<file path="config.mk">
export PLATFORM = ihp-sg13g2
export DESIGN_NAME = core_seq_ctrl
export DESIGN_NICKNAME = d
export VERILOG_FILES = /design/src/rtl/core_seq_ctrl.sv
export SDC_FILE = /design/constraint.sdc
export NUM_CORES = 1
export LEC_CHECK = 0
export BUFFER_PORTS_ARGS = -buffer_cell sg13g2_buf_2
export CAP_MARGIN = 20
export CORE_UTILIZATION = 50
export DETAILED_ROUTE_END_ITERATION = 10
export PLACE_DENSITY_LB_ADDON = 0.1
export SYNTH_ARGS = -nofsm -noshare
export SYNTH_HDL_FRONTEND = slang
export SYNTH_SLANG_ARGS = --single-unit
</file>
<file path="constraint.sdc">
create_clock -name clk -period 1.44 [get_ports clk]
set_input_delay 0.144 -clock clk [delete_from_list [all_inputs] [get_ports clk]]
set_output_delay 0.144 -clock clk [all_outputs]
set_load 0.005 [all_outputs]
</file>
<file path="src/rtl/core_seq_ctrl.sv">
// Multi-cycle fetch/decode/exec/mem/writeback sequencer that owns the PC, the memory handshakes and the retire count.
// Define CORE_SEQ_TRAP_ILLEGAL_EN to trap on unknown opcodes; otherwise they retire as NOPs.
module core_seq_ctrl #(
   parameter logic [31:0] RESET_PC    = 32'h0000_0000,
   parameter logic [31:0] TRAP_VEC    = 32'h0000_0010,
   parameter int          ACK_TIMEOUT = 16
) (
   input  logic        clk,
   input  logic        rst_n,
   output logic        imem_req,
   output logic [31:0] imem_addr,
   input  logic [31:0] imem_rdata,
   input  logic        imem_ack,
   output logic [31:0] inst_q,
   output logic [31:0] pc,
   input  logic [31:0] pc_target,
   input  logic        br_taken,
   output logic        dmem_req,
   output logic        dmem_we,
   input  logic        dmem_ack,
   output logic        rf_we,
   output logic [31:0] instret,
   output logic        halted,
   output logic        bus_err,
   output logic        trap
);

   localparam logic [6:0] OP_LOAD   = 7'b0000011;
   localparam logic [6:0] OP_MISC   = 7'b0001111;
   localparam logic [6:0] OP_IMM    = 7'b0010011;
   localparam logic [6:0] OP_AUIPC  = 7'b0010111;
   localparam logic [6:0] OP_STORE  = 7'b0100011;
   localparam logic [6:0] OP_OP     = 7'b0110011;
   localparam logic [6:0] OP_LUI    = 7'b0110111;
   localparam logic [6:0] OP_BRANCH = 7'b1100011;
   localparam logic [6:0] OP_JALR   = 7'b1100111;
   localparam logic [6:0] OP_JAL    = 7'b1101111;
   localparam logic [6:0] OP_SYSTEM = 7'b1110011;
   localparam logic [31:0] NOP      = 32'h0000_0013;

   localparam int CW = $clog2(ACK_TIMEOUT + 1);
   localparam logic [CW-1:0] CNT_ONE  = CW'(1);
   localparam logic [CW-1:0] CNT_LAST = CW'(ACK_TIMEOUT - 1);

   typedef enum logic [2:0] {
      S_FETCH, S_DECODE, S_EXEC, S_MEM, S_WB, S_HALT, S_TRAP
   } state_t;

   state_t         state, state_nxt;
   logic [31:0]    npc_q;
   logic [CW-1:0]  tmo_cnt;
   logic [6:0]     opcode;
   logic [4:0]     rd;
   logic [31:0]    pc_plus4;
   logic [31:0]    target_al;
   logic           writes_rd;
   logic           is_ebreak;
   logic           tmo_hit;
   logic           waiting;

   assign opcode    = inst_q[6:0];
   assign rd        = inst_q[11:7];
   assign pc_plus4  = pc + 32'd4;
   assign target_al = pc_target & 32'hFFFF_FFFC;
   assign writes_rd = opcode inside {OP_OP, OP_IMM, OP_LOAD, OP_LUI, OP_AUIPC, OP_JAL, OP_JALR};
   assign is_ebreak = (opcode == OP_SYSTEM) && (inst_q[31:7] == 25'h0002000);
   assign tmo_hit   = (tmo_cnt == CNT_LAST);
   assign waiting   = ((state == S_FETCH) && !imem_ack) || ((state == S_MEM) && !dmem_ack);
   assign imem_addr = pc;
   assign halted    = (state == S_HALT);

`ifdef CORE_SEQ_TRAP_ILLEGAL_EN
   logic known_op;
   assign known_op = opcode inside {OP_LOAD, OP_IMM, OP_AUIPC, OP_STORE, OP_OP,
                                    OP_LUI, OP_BRANCH, OP_JALR, OP_JAL, OP_SYSTEM};
`endif

   // Request strobes are gated by rst_n so a reset mid-handshake drops them without waiting for a clock.
   always_comb begin
      state_nxt = state;
      imem_req  = 1'b0;
      dmem_req  = 1'b0;
      dmem_we   = 1'b0;
      rf_we     = 1'b0;
      trap      = 1'b0;
      case (state)
         S_FETCH: begin
            imem_req = rst_n;
            if (imem_ack)     state_nxt = S_DECODE;
            else if (tmo_hit) state_nxt = S_HALT;
         end
         S_DECODE: begin
`ifdef CORE_SEQ_TRAP_ILLEGAL_EN
            state_nxt = known_op ? S_EXEC : S_TRAP;
`else
            state_nxt = S_EXEC;
`endif
         end
         S_EXEC: state_nxt = (opcode == OP_LOAD || opcode == OP_STORE) ? S_MEM : S_WB;
         S_MEM: begin
            dmem_req = rst_n;
            dmem_we  = rst_n && (opcode == OP_STORE);
            if (dmem_ack)     state_nxt = S_WB;
            else if (tmo_hit) state_nxt = S_HALT;
         end
         S_WB: begin
            rf_we     = writes_rd && (rd != 5'd0);
            state_nxt = is_ebreak ? S_HALT : S_FETCH;
         end
         S_HALT: state_nxt = S_HALT;
         S_TRAP: begin
`ifdef CORE_SEQ_TRAP_ILLEGAL_EN
            trap = 1'b1;
`endif
            state_nxt = S_FETCH;
         end
         default: state_nxt = S_FETCH;
      endcase
   end

   always_ff @(posedge clk or negedge rst_n) begin
      if (!rst_n) begin
         state   <= S_FETCH;
         pc      <= RESET_PC;
         inst_q  <= NOP;
         npc_q   <= RESET_PC;
         instret <= 32'd0;
         bus_err <= 1'b0;
         tmo_cnt <= '0;
      end else begin
         state <= state_nxt;
         case (state)
            S_FETCH: if (imem_ack) inst_q <= imem_rdata;
            S_EXEC: begin
               case (opcode)
                  OP_BRANCH:       npc_q <= br_taken ? target_al : pc_plus4;
                  OP_JAL, OP_JALR: npc_q <= target_al;
                  default:         npc_q <= pc_plus4;
               endcase
            end
            S_WB: begin
               pc      <= npc_q;
               instret <= instret + 32'd1;
            end
            S_TRAP:  pc <= TRAP_VEC;
            default: ;
         endcase
         // Counter is zero whenever we are outside a handshake, so it starts fresh on entry to FETCH/MEM.
         if (waiting) begin
            if (tmo_hit) bus_err <= 1'b1;
            tmo_cnt <= tmo_cnt + CNT_ONE;
         end else begin
            tmo_cnt <= '0;
         end
      end
   end

   logic unused_misc;
   assign unused_misc = (opcode == OP_MISC);

endmodule

</file>
* After elaboration in Yosys (flattened, before gate mapping)
Cells that the tools add are included.
** Operators by class
- Reductions and logical operators :: 16
- Eq/ne operators :: 18
- Multiplexer cells :: 14
- Add/subtract/negate cells :: 3
** Operators by type and width (count)
- $pmux W32 S2 :: 2
- $add A32 B1 Y32 const B :: 1
- $add A32 B3 Y32 const B :: 1
- $mux W32 :: 1
- $eq A7 B7 Y1 const B :: 4
- $eq A25 B14 Y1 const B :: 1
- $eq A7 B6 Y1 const B :: 3
- $pmux W3 S6 :: 1
- $mux W3 :: 5
- $eq A7 B5 Y1 const B :: 2
- $eq A3 B3 Y1 const B :: 3
- $eq A7 B2 Y1 const B :: 1
- $reduce_bool A7 Y1 :: 1
- $eq A3 B2 Y1 const B :: 2
- $add A5 B1 Y5 const B :: 1
- $eq A5 B4 Y1 const B :: 1
- $logic_and A1 B1 Y1 :: 5
- $mux W5 :: 1
- $reduce_bool A5 Y1 :: 1
- $mux W1 :: 4
- $reduce_and A2 Y1 :: 2
- $eq A3 B1 Y1 const B :: 1
- $logic_not A3 Y1 :: 1
- $logic_not A1 Y1 :: 2
- other kinds (3) :: 4
** Word-level totals
- Output and inout port bits :: 135
- Bits in registers :: 137
- Input bits :: 69
- Logic and storage cells :: 58

* Logic depth before layout (Yosys ltp)
Gate-level depths: netlist (run 1).
- Depth in word-level cells :: 4
- Depth in mapped cells :: 8
- Gate-level depth less buffers :: 5

* Worst setup path before layout (run 1)
OpenSTA, ideal clock, no wires.
- Path type :: reg-to-reg
- From :: register pc[12] (netlist: imem_addr[12])
- To :: register npc_q[24]
- Clock period less this slack :: 1308 ps
- Setup slack :: 132 ps
- Data required time :: 1312 ps
- Stages on the path, launching flop included :: 8
- Library setup time :: 128 ps
- Path buffers :: 2
- Data arrival time :: 1180 ps
- Cells stage by stage :: dfrbpq_1 > buf_8 > nand4_1 > nor4_2 > buf_8 > nand4_1 > xor2_1 > o21ai_1
** On the way
- Longest elaborated chain between the ends :: 3
** Ends and longest elaborated chain
- start: declaration :: line 15 : output logic [31:0] pc,
- start signal: assignment :: line 142 : pc <= npc_q;
- $add A32 B3 Y32 * :: line 63 : assign pc_plus4 = pc + 32'd4;
- $mux W32 :: line 136 : OP_BRANCH: npc_q <= br_taken ? target_al : pc_plus4;
- $pmux W32 S2 * :: line 135 : case (opcode)
- end signal: assignment :: line 136
- end signal: assignment :: line 137 : OP_JAL, OP_JALR: npc_q <= target_al;
- end signal: assignment :: line 138 : default: npc_q <= pc_plus4;
- end: declaration :: line 50 : logic [31:0] npc_q;
Every way passes the cells marked *; elsewhere a longest branch is shown, timed or not.
A chain may end at the register's enable or synchronous reset.

* Worst setup path in the final report (run 1)
- From :: register inst_q[0]
- To :: output port dmem_we
** On the way
- Longest elaborated chain between the ends :: 3
** Ends and longest elaborated chain
- start: declaration :: line 14 : output logic [31:0] inst_q,
- start signal: assignment :: line 133 : S_FETCH: if (imem_ack) inst_q <= imem_rdata;
- $eq A7 B6 Y1 :: line 102 : dmem_we = rst_n && (opcode == OP_STORE);
- $logic_and A1 B1 Y1 :: line 102
- $mux W1 :: line 86 : case (state)
- end: declaration :: line 19 : output logic dmem_we,
No other way between the ends.

==> flow_summary.ini, run 1 <==
[clock_network]
cts.path.max_buffers = 3
clk_latency_ns = 0.37
clkTransAtPathRegs_ns = 0.02
cts_tree = built
clockRootBuffer = buf_8
cts_inserted_buffers = 49
cts.sinks = 137
ctsHtreeMaxLevel = 5

[synth]
avgSynthCellArea_sq_um = 17.6
synth_cells = 702
netlist_top_cells_area = dfrbpq_1 54%, nand2_1 5.9%, mux2_1 5.9%
synth_area_leader_cell = dfrbpq_1
synth_seq_cells = 137
synth_flop_cell = dfrbpq_1
synth.distinct_cells = 30
syn_nets = 771
ys_warn_count = 1
synth_top_cell_area_share = 0.543
ys_seq_area_frac = 0.543
synth_area_sq_um = 12400

[routing]
via_per_inst = 5.86
drt_wl_total_mm = 28.2
firstDrtPassIters = 4
drt_iter0_markers = 281
wl_metal4_um = 756
drcViolationCount = 0
route.metal3.wl_mm = 12.4
num_vias = 5968
antenna_left = 0
metal2_length_mm = 15.0
wl_per_cell_um = 27.7

[worst_setup_path]
cpLargestDelayFamily = simple AND/OR/NAND/NOR gates
critical_path_arrival_ns = 1.27
cp_slowest_cell = nor4_2
path_buf_inv = 1
crit_required_ns = 1.30
r2r_setup_slack_ns = 0.11
r2r-start = instret[1]
path_cells = nor2_2, nand2_1, nor4_2, and3_1, buf_2
endpoint_kind = primary output
timing.rr.end = instret[17]
r2r_cells = 6
path_class = reg -> out
max_stage_delay_ns = 0.21
cp_max_fo = 5
startpoint_type = flop

[floorplan]
dieArea_sq_um = 36900
die_x_um = 192
core-area_sq_um = 24300
ios = 204
nWellTaps = 0
fp-row-count = 41
start_util = 0.509
die_y_um = 192

[sta]
drv_slew = 0
rsz0062_at_grt = true
max_slew_margin = 0.871
tightest_slew_ns = 0.324
drv_fanout = 1
fin_skew_ns = 0.00633
setup-violations-final = 0
max_freq_ghz = 0.705
period_share = 0.985
finalHoldViolCount = 0
min_period_ns = 1.42

[status]
status = finished, violations left
violations = max-fanout violations

[placed_design]
dp_hpwl_mm = 21.0
portBuffers = 200
placed_cell_area_sq_um = 14400
dpl.cell_count = 919
gp_congestion = 0.632

[cells_and_area]
final_cells = 1018
final_cell_mix = 214 x buf_2, 136 x dfrbpq_1, 101 x nand2_1
antenna_cells = 0
syn_to_final_growth_pct = 33.9
drive_above_1_share = 0.275
finalNetCount = 1080
fillers = 1094
design_area_sq_um = 16500
layout_commonest_cell = buf_2

[global_route]
grt_max_degree = 17
grt_pass1_wl_mm = 42.8
overflow = 0
grt_pass1_vias = 6118
antenna_found_initial = 0
grt_usage = 0.101

[hold_path]
min_path_type = in -> reg
hold_end = npc_q[13]
min_from = pc_target[13]
hold_path_depth = 3

[pwr]
powerDensity_nw_per_um2 = 601
p_leak_nw = 624
ir_worst_vdd_v = 0.0103

[run]
maxCapViolCount = 0
-- cell usage after synthesis, drive strengths merged (2+ instances only) --
library cell,count
dfrbpq,137
nand2,101
buf,80
o21ai,77
mux2,40
nor2,32
xnor2,32
xor2,28
nand3,27
nand4,26
inv,21
and2,20
nor3,17
nor4,16
a22oi,11
and4,7
a21o,5
a21oi,5
and3,5
nor2b,4
or2,4
a221oi,3
nand2b,2
-- repair_timing --
item | CTS | global route
endpoints found under the setup margin | 2 | 20
gates resized for setup | 3 | 4
hold buffers | 33 | 0
setup buffers | 0 | 8
pin swaps | 0 | 4
endpoints found under the hold margin | 33 | 0
-- how the worst max path moves through the flow --
stage | cells after the start | slack (ns) | end | startpoint
final | 5 | 0.02 | dmem_we | inst_q[0]
after global routing | 5 | -0.04 | dmem_we | inst_q[0]
after CTS | 5 | 0.03 | dmem_we | inst_q[0]
after detailed placement | 5 | 0.06 | inst_q[30] | state[1]
after global placement | 6 | 0.13 | instret[20] | instret[0]
after floorplan | 7 | 0.13 | npc_q[24] | imem_addr[12]
-- state kept, by name, summed over array words and instances, names as in the netlist --
name / cells
inst_q: 32
npc_q: 32
state: 3
bus_err: 1
instret: 32
imem_addr: 32
tmo_cnt: 5
-- metrics by stage --
stage          utilization  setup WS, ns  hold WS [ns]  TNS, ns  total power (W)
4_1_cts              0.679        0.0255       0.00390        0          0.00998
2_1_floorplan            -         0.132         0.225        0          0.00513
3_5_place_dp         0.592        0.0615         0.272        0          0.00525
6_report             0.682        0.0219        0.0184        0          0.00994
5_1_grt              0.682       -0.0403      0.000215  -0.0418           0.0102
3_3_place_gp         0.592         0.130         0.269        0          0.00525
-- metal layers --
metal,part of all wire,global-route usage,up-vias
Metal1,-,-,3100
Metal3,0.44,0.158,123
Metal4,0.027,0.000846,5
Metal2,0.53,0.254,2740
Metal5,0.00089,0,-
-- area by class of cell --
cell class / count / area, sq um / area share
clock inverters: 9 / 49.0 / 0.00296
inverters: 21 / 114 / 0.00691
repair buffers: 338 / 3260 / 0.197
tie cells: 1 / 7.26 / 0.000439
clock buffers: 49 / 1500 / 0.0909
flip-flops and latches: 137 / 6710 / 0.406
multi-input cells: 463 / 4890 / 0.296
-- power breakdown --
part | total [W] | switching [W] | internal, W
combinational | 0.000191 | 0.0000823 | 0.000108
sequential | 0.00508 | 0 | 0.00508
clock | 0.00467 | 0.00136 | 0.00331
-- cell families after synthesis --
logic type	share of synthesized area
AO/OA/AOI/OAI	0.0786
XOR/XNOR	0.0705
buffers and inverters	0.0620
flip-flops	0.543
multiplexers	0.0588
other	0.000588
AND/OR/NAND/NOR	0.186
-- worst register-to-register path: stages, from the launching register on --
cell and delay [ns]:
dfrbpq_1 0.23, and4_1 0.20, and4_2 0.27, nand4_1 0.15, buf_2 0.13, nor3_1 0.11, xor2_1 0.12
Power figures use the tool's default switching activity.
==> inputs of run 2 (changes only) <==
Settings changed: CAP_MARGIN 20 to 10, RECOVER_POWER set to 50.
==> run 2 against run 1 <==
- the run still ends with max-fanout violations unresolved
- final cell count unchanged
- sequential cell count unchanged
- core utilization down 0.83 points
- sequential power about the same
- setup slack better by 0.0039 ns
- sequential share of layout area up 0.50 points
- critical path type unchanged
- largest power group unchanged
==> flow_summary.ini, run 2 (synthesis results as in run 1) <==
[worst_setup_path]
r2r_setup_slack_ns = 0.10
cp_max_fo = 5
crit_required_ns = 1.30
startpoint_type = flop
path_class = reg -> out
critical_path_arrival_ns = 1.27
endpoint_kind = primary output

[placed_design]
dp_hpwl_mm = 21.0
gp_congestion = 0.632
place_ws_ns = 0.0615
portBuffers = 200

[routing]
wl_per_cell_um = 27.6
drt_iter0_markers = 271
drcViolationCount = 0
drt_wl_total_mm = 28.1
num_vias = 5977
via_per_inst = 5.87
antenna_left = 0
firstDrtPassIters = 4

[cells_and_area]
final_cell_mix = 182 x buf_1, 136 x dfrbpq_1, 116 x buf_2
layout_commonest_cell = buf_1
drive_above_1_share = 0.177
utilization = 0.674
finalNetCount = 1080
antenna_cells = 0
syn_to_final_growth_pct = 32.3
fillers = 1162

[floorplan]
dieArea_sq_um = 36900
core-area_sq_um = 24300
die_x_um = 192
fp-row-count = 41
die_y_um = 192
ios = 204
start_util = 0.509
nWellTaps = 0

[sta]
max_slew_margin = 0.875
finalHoldViolCount = 0
max_freq_ghz = 0.707
tns_ns = 0
min_period_ns = 1.41
setup_ws_ns = 0.0258
setup-violations-final = 0
tightest_slew_ns = 0.314
period_share = 0.982
fin_skew_ns = 0.00599
drv_slew = 0
drv_fanout = 1
fin_hold_ws_ns = 0.0168
rsz0062_at_grt = true

[clock_network]
ctsHtreeMaxLevel = 5
clockRootBuffer = buf_8
clkTransAtPathRegs_ns = 0.02
clk_latency_ns = 0.37
cts_tree = built
cts.path.max_buffers = 3
cts_inserted_buffers = 49
cts.sinks = 137

[pwr]
seqPwrFrac = 0.511
ir_worst_vdd_v = 0.00928
p_int_w = 0.00849
power.clock.fraction = 0.470
powerDensity_nw_per_um2 = 608
p_leak_nw = 620
switching_share = 0.146
combPwrFrac = 0.019
power.switching_w = 0.00145

[status]
violations = max-fanout violations
status = finished, violations left

[global_route]
grt_usage = 0.101
grt_pass1_vias = 6118
grt_pass1_wl_mm = 42.8
overflow = 0
antenna_found_initial = 0
grt_max_degree = 17

[hold_path]
min_path_type = in -> reg

[run]
maxCapViolCount = 0
[run 2: path summary, 6_finish.rpt]
check                               from            to  cells past startpoint
max                            inst_q[0]       dmem_we                      5
min                        pc_target[13]     npc_q[13]                      3
max reg2reg                imem_addr[14]     npc_q[24]                      7
min reg2reg                  instret[31]   instret[31]                      1
max in group asynchronous          rst_n  imem_addr[8]                      5
min in group asynchronous          rst_n    instret[7]                      2
[run 2: final cells by class]
type	count	area, sq um	area share
tie cells	1	7.26	0.000444
clock inverters	9	49.0	0.00300
repair buffers	338	3060	0.187
inverters	21	114	0.00700
clock buffers	49	1500	0.0921
flip-flops and latches	137	6710	0.411
multi-input cells	463	4890	0.299
[run 2: power groups by stage]
| stage | Clock [W] | Sequential, W | Combinational [W] |
|---|---|---|---|
| floorplan | 0 | 0.00512 | 0.00000277 |
| global placement | 0 | 0.00512 | 0.000127 |
| detailed placement | 0 | 0.00512 | 0.000132 |
| CTS | 0.00471 | 0.00508 | 0.000187 |
| global route | 0.00490 | 0.00508 | 0.000199 |
| finish | 0.00467 | 0.00508 | 0.000186 |
[run 2: metrics by stage]
| step | cells | instance area [sq um] | total power, W |
|---|---|---|---|
| 6_report | 1018 | 16300 | 0.00994 |
| 5_1_grt | 1018 | 16300 | 0.0102 |
| 4_1_cts | 1010 | 16500 | 0.00998 |
| 3_5_place_dp | 919 | 14400 | 0.00525 |
| 3_3_place_gp | 919 | 14400 | 0.00525 |
| 2_1_floorplan | 702 | 12400 | 0.00513 |
[run 2: critical path: stages (launching register included)]
cell	delay, ns
dfrbpq_1	0.20
nor2_2	0.13
nand2_1	0.09
nor4_2	0.21
and3_1	0.19
buf_2	0.09
[run 2: repair_timing]
| action | 4_1_cts | 5_1_grt |
|---|---|---|
| gates resized for setup | 3 | 4 |
| setup buffers | 0 | 8 |
| pin swaps | 0 | 4 |
| hold buffers | 33 | 0 |
| hold endpoints to repair | 33 | 0 |
| setup endpoints to repair | 2 | 20 |
| cloned | 0 | 0 |
[run 2: per-layer routing]
metal,part of all wire,up-vias,GRT usage,routed length [um]
Metal1,-,3100,-,-
Metal2,0.54,2754,0.254,15100
Metal3,0.44,123,0.158,12400
Metal4,0.022,0,0.000846,633
Metal5,0,-,0,0
==> inputs of run 3 (changes only) <==
Settings changed: CORE_ASPECT_RATIO set to 1.5.
==> run 3 against run 2 <==
- the flow still finishes with violations (max-fanout violations)
- setup slack gained 0.090 ns
- worst hold slack gained 0.0053 ns
- sequential power hardly changed
- clock power barely moved
- fmax grew 6.8%
- combinational power is essentially flat
- global-route usage up 0.55 points
- critical path type is now reg -> reg
==> flow_summary.ini, run 3 (synthesis results as in run 1) <==
[status]
status = finished, violations left
violations = max-fanout violations

[clock_network]
cts_tree = built
cts.path.max_buffers = 3
clockRootBuffer = buf_8
clk_latency_ns = 0.36
clkTransAtPathRegs_ns = 0.03
ctsHtreeMaxLevel = 5
cts_inserted_buffers = 49
cts.sinks = 137

[pwr]
p_int_w = 0.00849
combPwrFrac = 0.019
switching_share = 0.148
p_leak_nw = 610
seqPwrFrac = 0.510
ir_worst_vdd_v = 0.00641
powerDensity_nw_per_um2 = 609
power.switching_w = 0.00147
power.clock.fraction = 0.471

[sta]
min_period_ns = 1.32
drv_fanout = 1
period_share = 0.920
setup-violations-final = 0
drv_slew = 0
fin_skew_ns = 0.00535
finalHoldViolCount = 0
setup_ws_ns = 0.116
tightest_slew_ns = 0.274
max_freq_ghz = 0.755
tns_ns = 0
rsz0062_at_grt = false
max_slew_margin = 0.891

[global_route]
grt_usage = 0.106
antenna_found_initial = 0
grt_pass1_wl_mm = 44.5
grt_pass1_vias = 6146
grt_max_degree = 17
overflow = 0

[cells_and_area]
final_cell_mix = 164 x buf_1, 142 x buf_2, 136 x dfrbpq_1
design_area_sq_um = 16400
syn_to_final_growth_pct = 32.4
finalNetCount = 1085
antenna_cells = 0
layout_commonest_cell = buf_1
drive_above_1_share = 0.199

[routing]
wl_per_cell_um = 28.8
drcViolationCount = 0
antenna_left = 0
via_per_inst = 5.92
drt_wl_total_mm = 29.5
num_vias = 6056
drt_iter0_markers = 299
firstDrtPassIters = 4

[worst_setup_path]
timing.rr.end = instret[31]
cp_max_fo = 4
r2r-start = instret[2]
critical_path_arrival_ns = 1.56
crit_required_ns = 1.68
path_class = reg -> reg
startpoint_type = flop
endpoint_kind = flop
r2r_setup_slack_ns = 0.12
r2r_cells = 6

[hold_path]
hold_end = npc_q[13]
hold_path_depth = 3
min_from = pc_target[13]
min_path_type = in -> reg

[floorplan]
dieArea_sq_um = 37200
die_y_um = 227
nWellTaps = 0
fp-row-count = 50
die_x_um = 163
start_util = 0.512
core-area_sq_um = 24100
ios = 204

[placed_design]
portBuffers = 200
gp_congestion = 0.599
placed_cell_area_sq_um = 14300
dp_hpwl_mm = 21.9
place_ws_ns = 0.0611

[run]
maxCapViolCount = 0
==> run 3: how the worst max path moves through the flow <==
stage | startpoint | endpoint | slack [ns] | cells after the start
floorplan | imem_addr[12] | npc_q[24] | 0.13 | 7
global placement | state[0] | npc_q[25] | 0.14 | 6
detailed placement | instret[2] | instret[30] | 0.06 | 6
CTS | inst_q[0] | dmem_we | 0.04 | 5
global route | state[0] | npc_q[20] | 0.0005 | 7
finish | instret[2] | instret[31] | 0.12 | 6
==> run 3: metrics by stage <==
step           utilization  cells  power [W]  hold slack [ns]
6_report             0.678   1023    0.00996           0.0221
5_1_grt              0.678   1023     0.0102          0.00677
4_1_cts              0.680   1015    0.00999          0.00205
3_5_place_dp         0.593    924    0.00525            0.270
3_3_place_gp         0.593    924    0.00525            0.274
2_1_floorplan            -    702    0.00513            0.225
==> run 3: worst max-delay path, stage by stage (launching register included) <==
cell and delay (ns):
dfrbpq_1 0.22, and4_1 0.19, and4_1 0.23, buf_1 0.13
nand3_1 0.13, nor3_1 0.16, xor2_1 0.13
==> run 3: timing repair <==
action	in CTS	in global routing
pin swaps	1	5
hold endpoints to repair	32	0
setup buffers	1	8
gates resized for setup	1	6
endpoints found under the setup margin	1	15
hold buffers	32	0
==> run 3: power by group through the flow <==
stage	Clock, W	Combinational [W]	Sequential (W)
floorplan	0	0.00000277	0.00512
global placement	0	0.000128	0.00512
detailed placement	0	0.000131	0.00512
CTS	0.00473	0.000185	0.00508
global route	0.00492	0.000199	0.00508
finish	0.00469	0.000186	0.00508
==> run 3: final cells by class <==
type | count | area, sq um
Tie cell | 1 | 7.26
Clock inverter | 9 | 49.0
Clock buffer | 49 | 1500
Sequential cell | 137 | 6710
Multi-Input combinational cell | 463 | 4890
Inverter | 21 | 114
Fill cell | 1160 | 7780
Timing Repair Buffer | 343 | 3070
==> run 3: metal layers <==
layer	vias up	global-route usage	routed length (um)	share of wire
Metal1	3117	-	-	-
Metal2	2798	0.279	15900	0.54
Metal3	141	0.156	12600	0.43
Metal4	0	0.00303	1000	0.034
Metal5	-	0	0	0
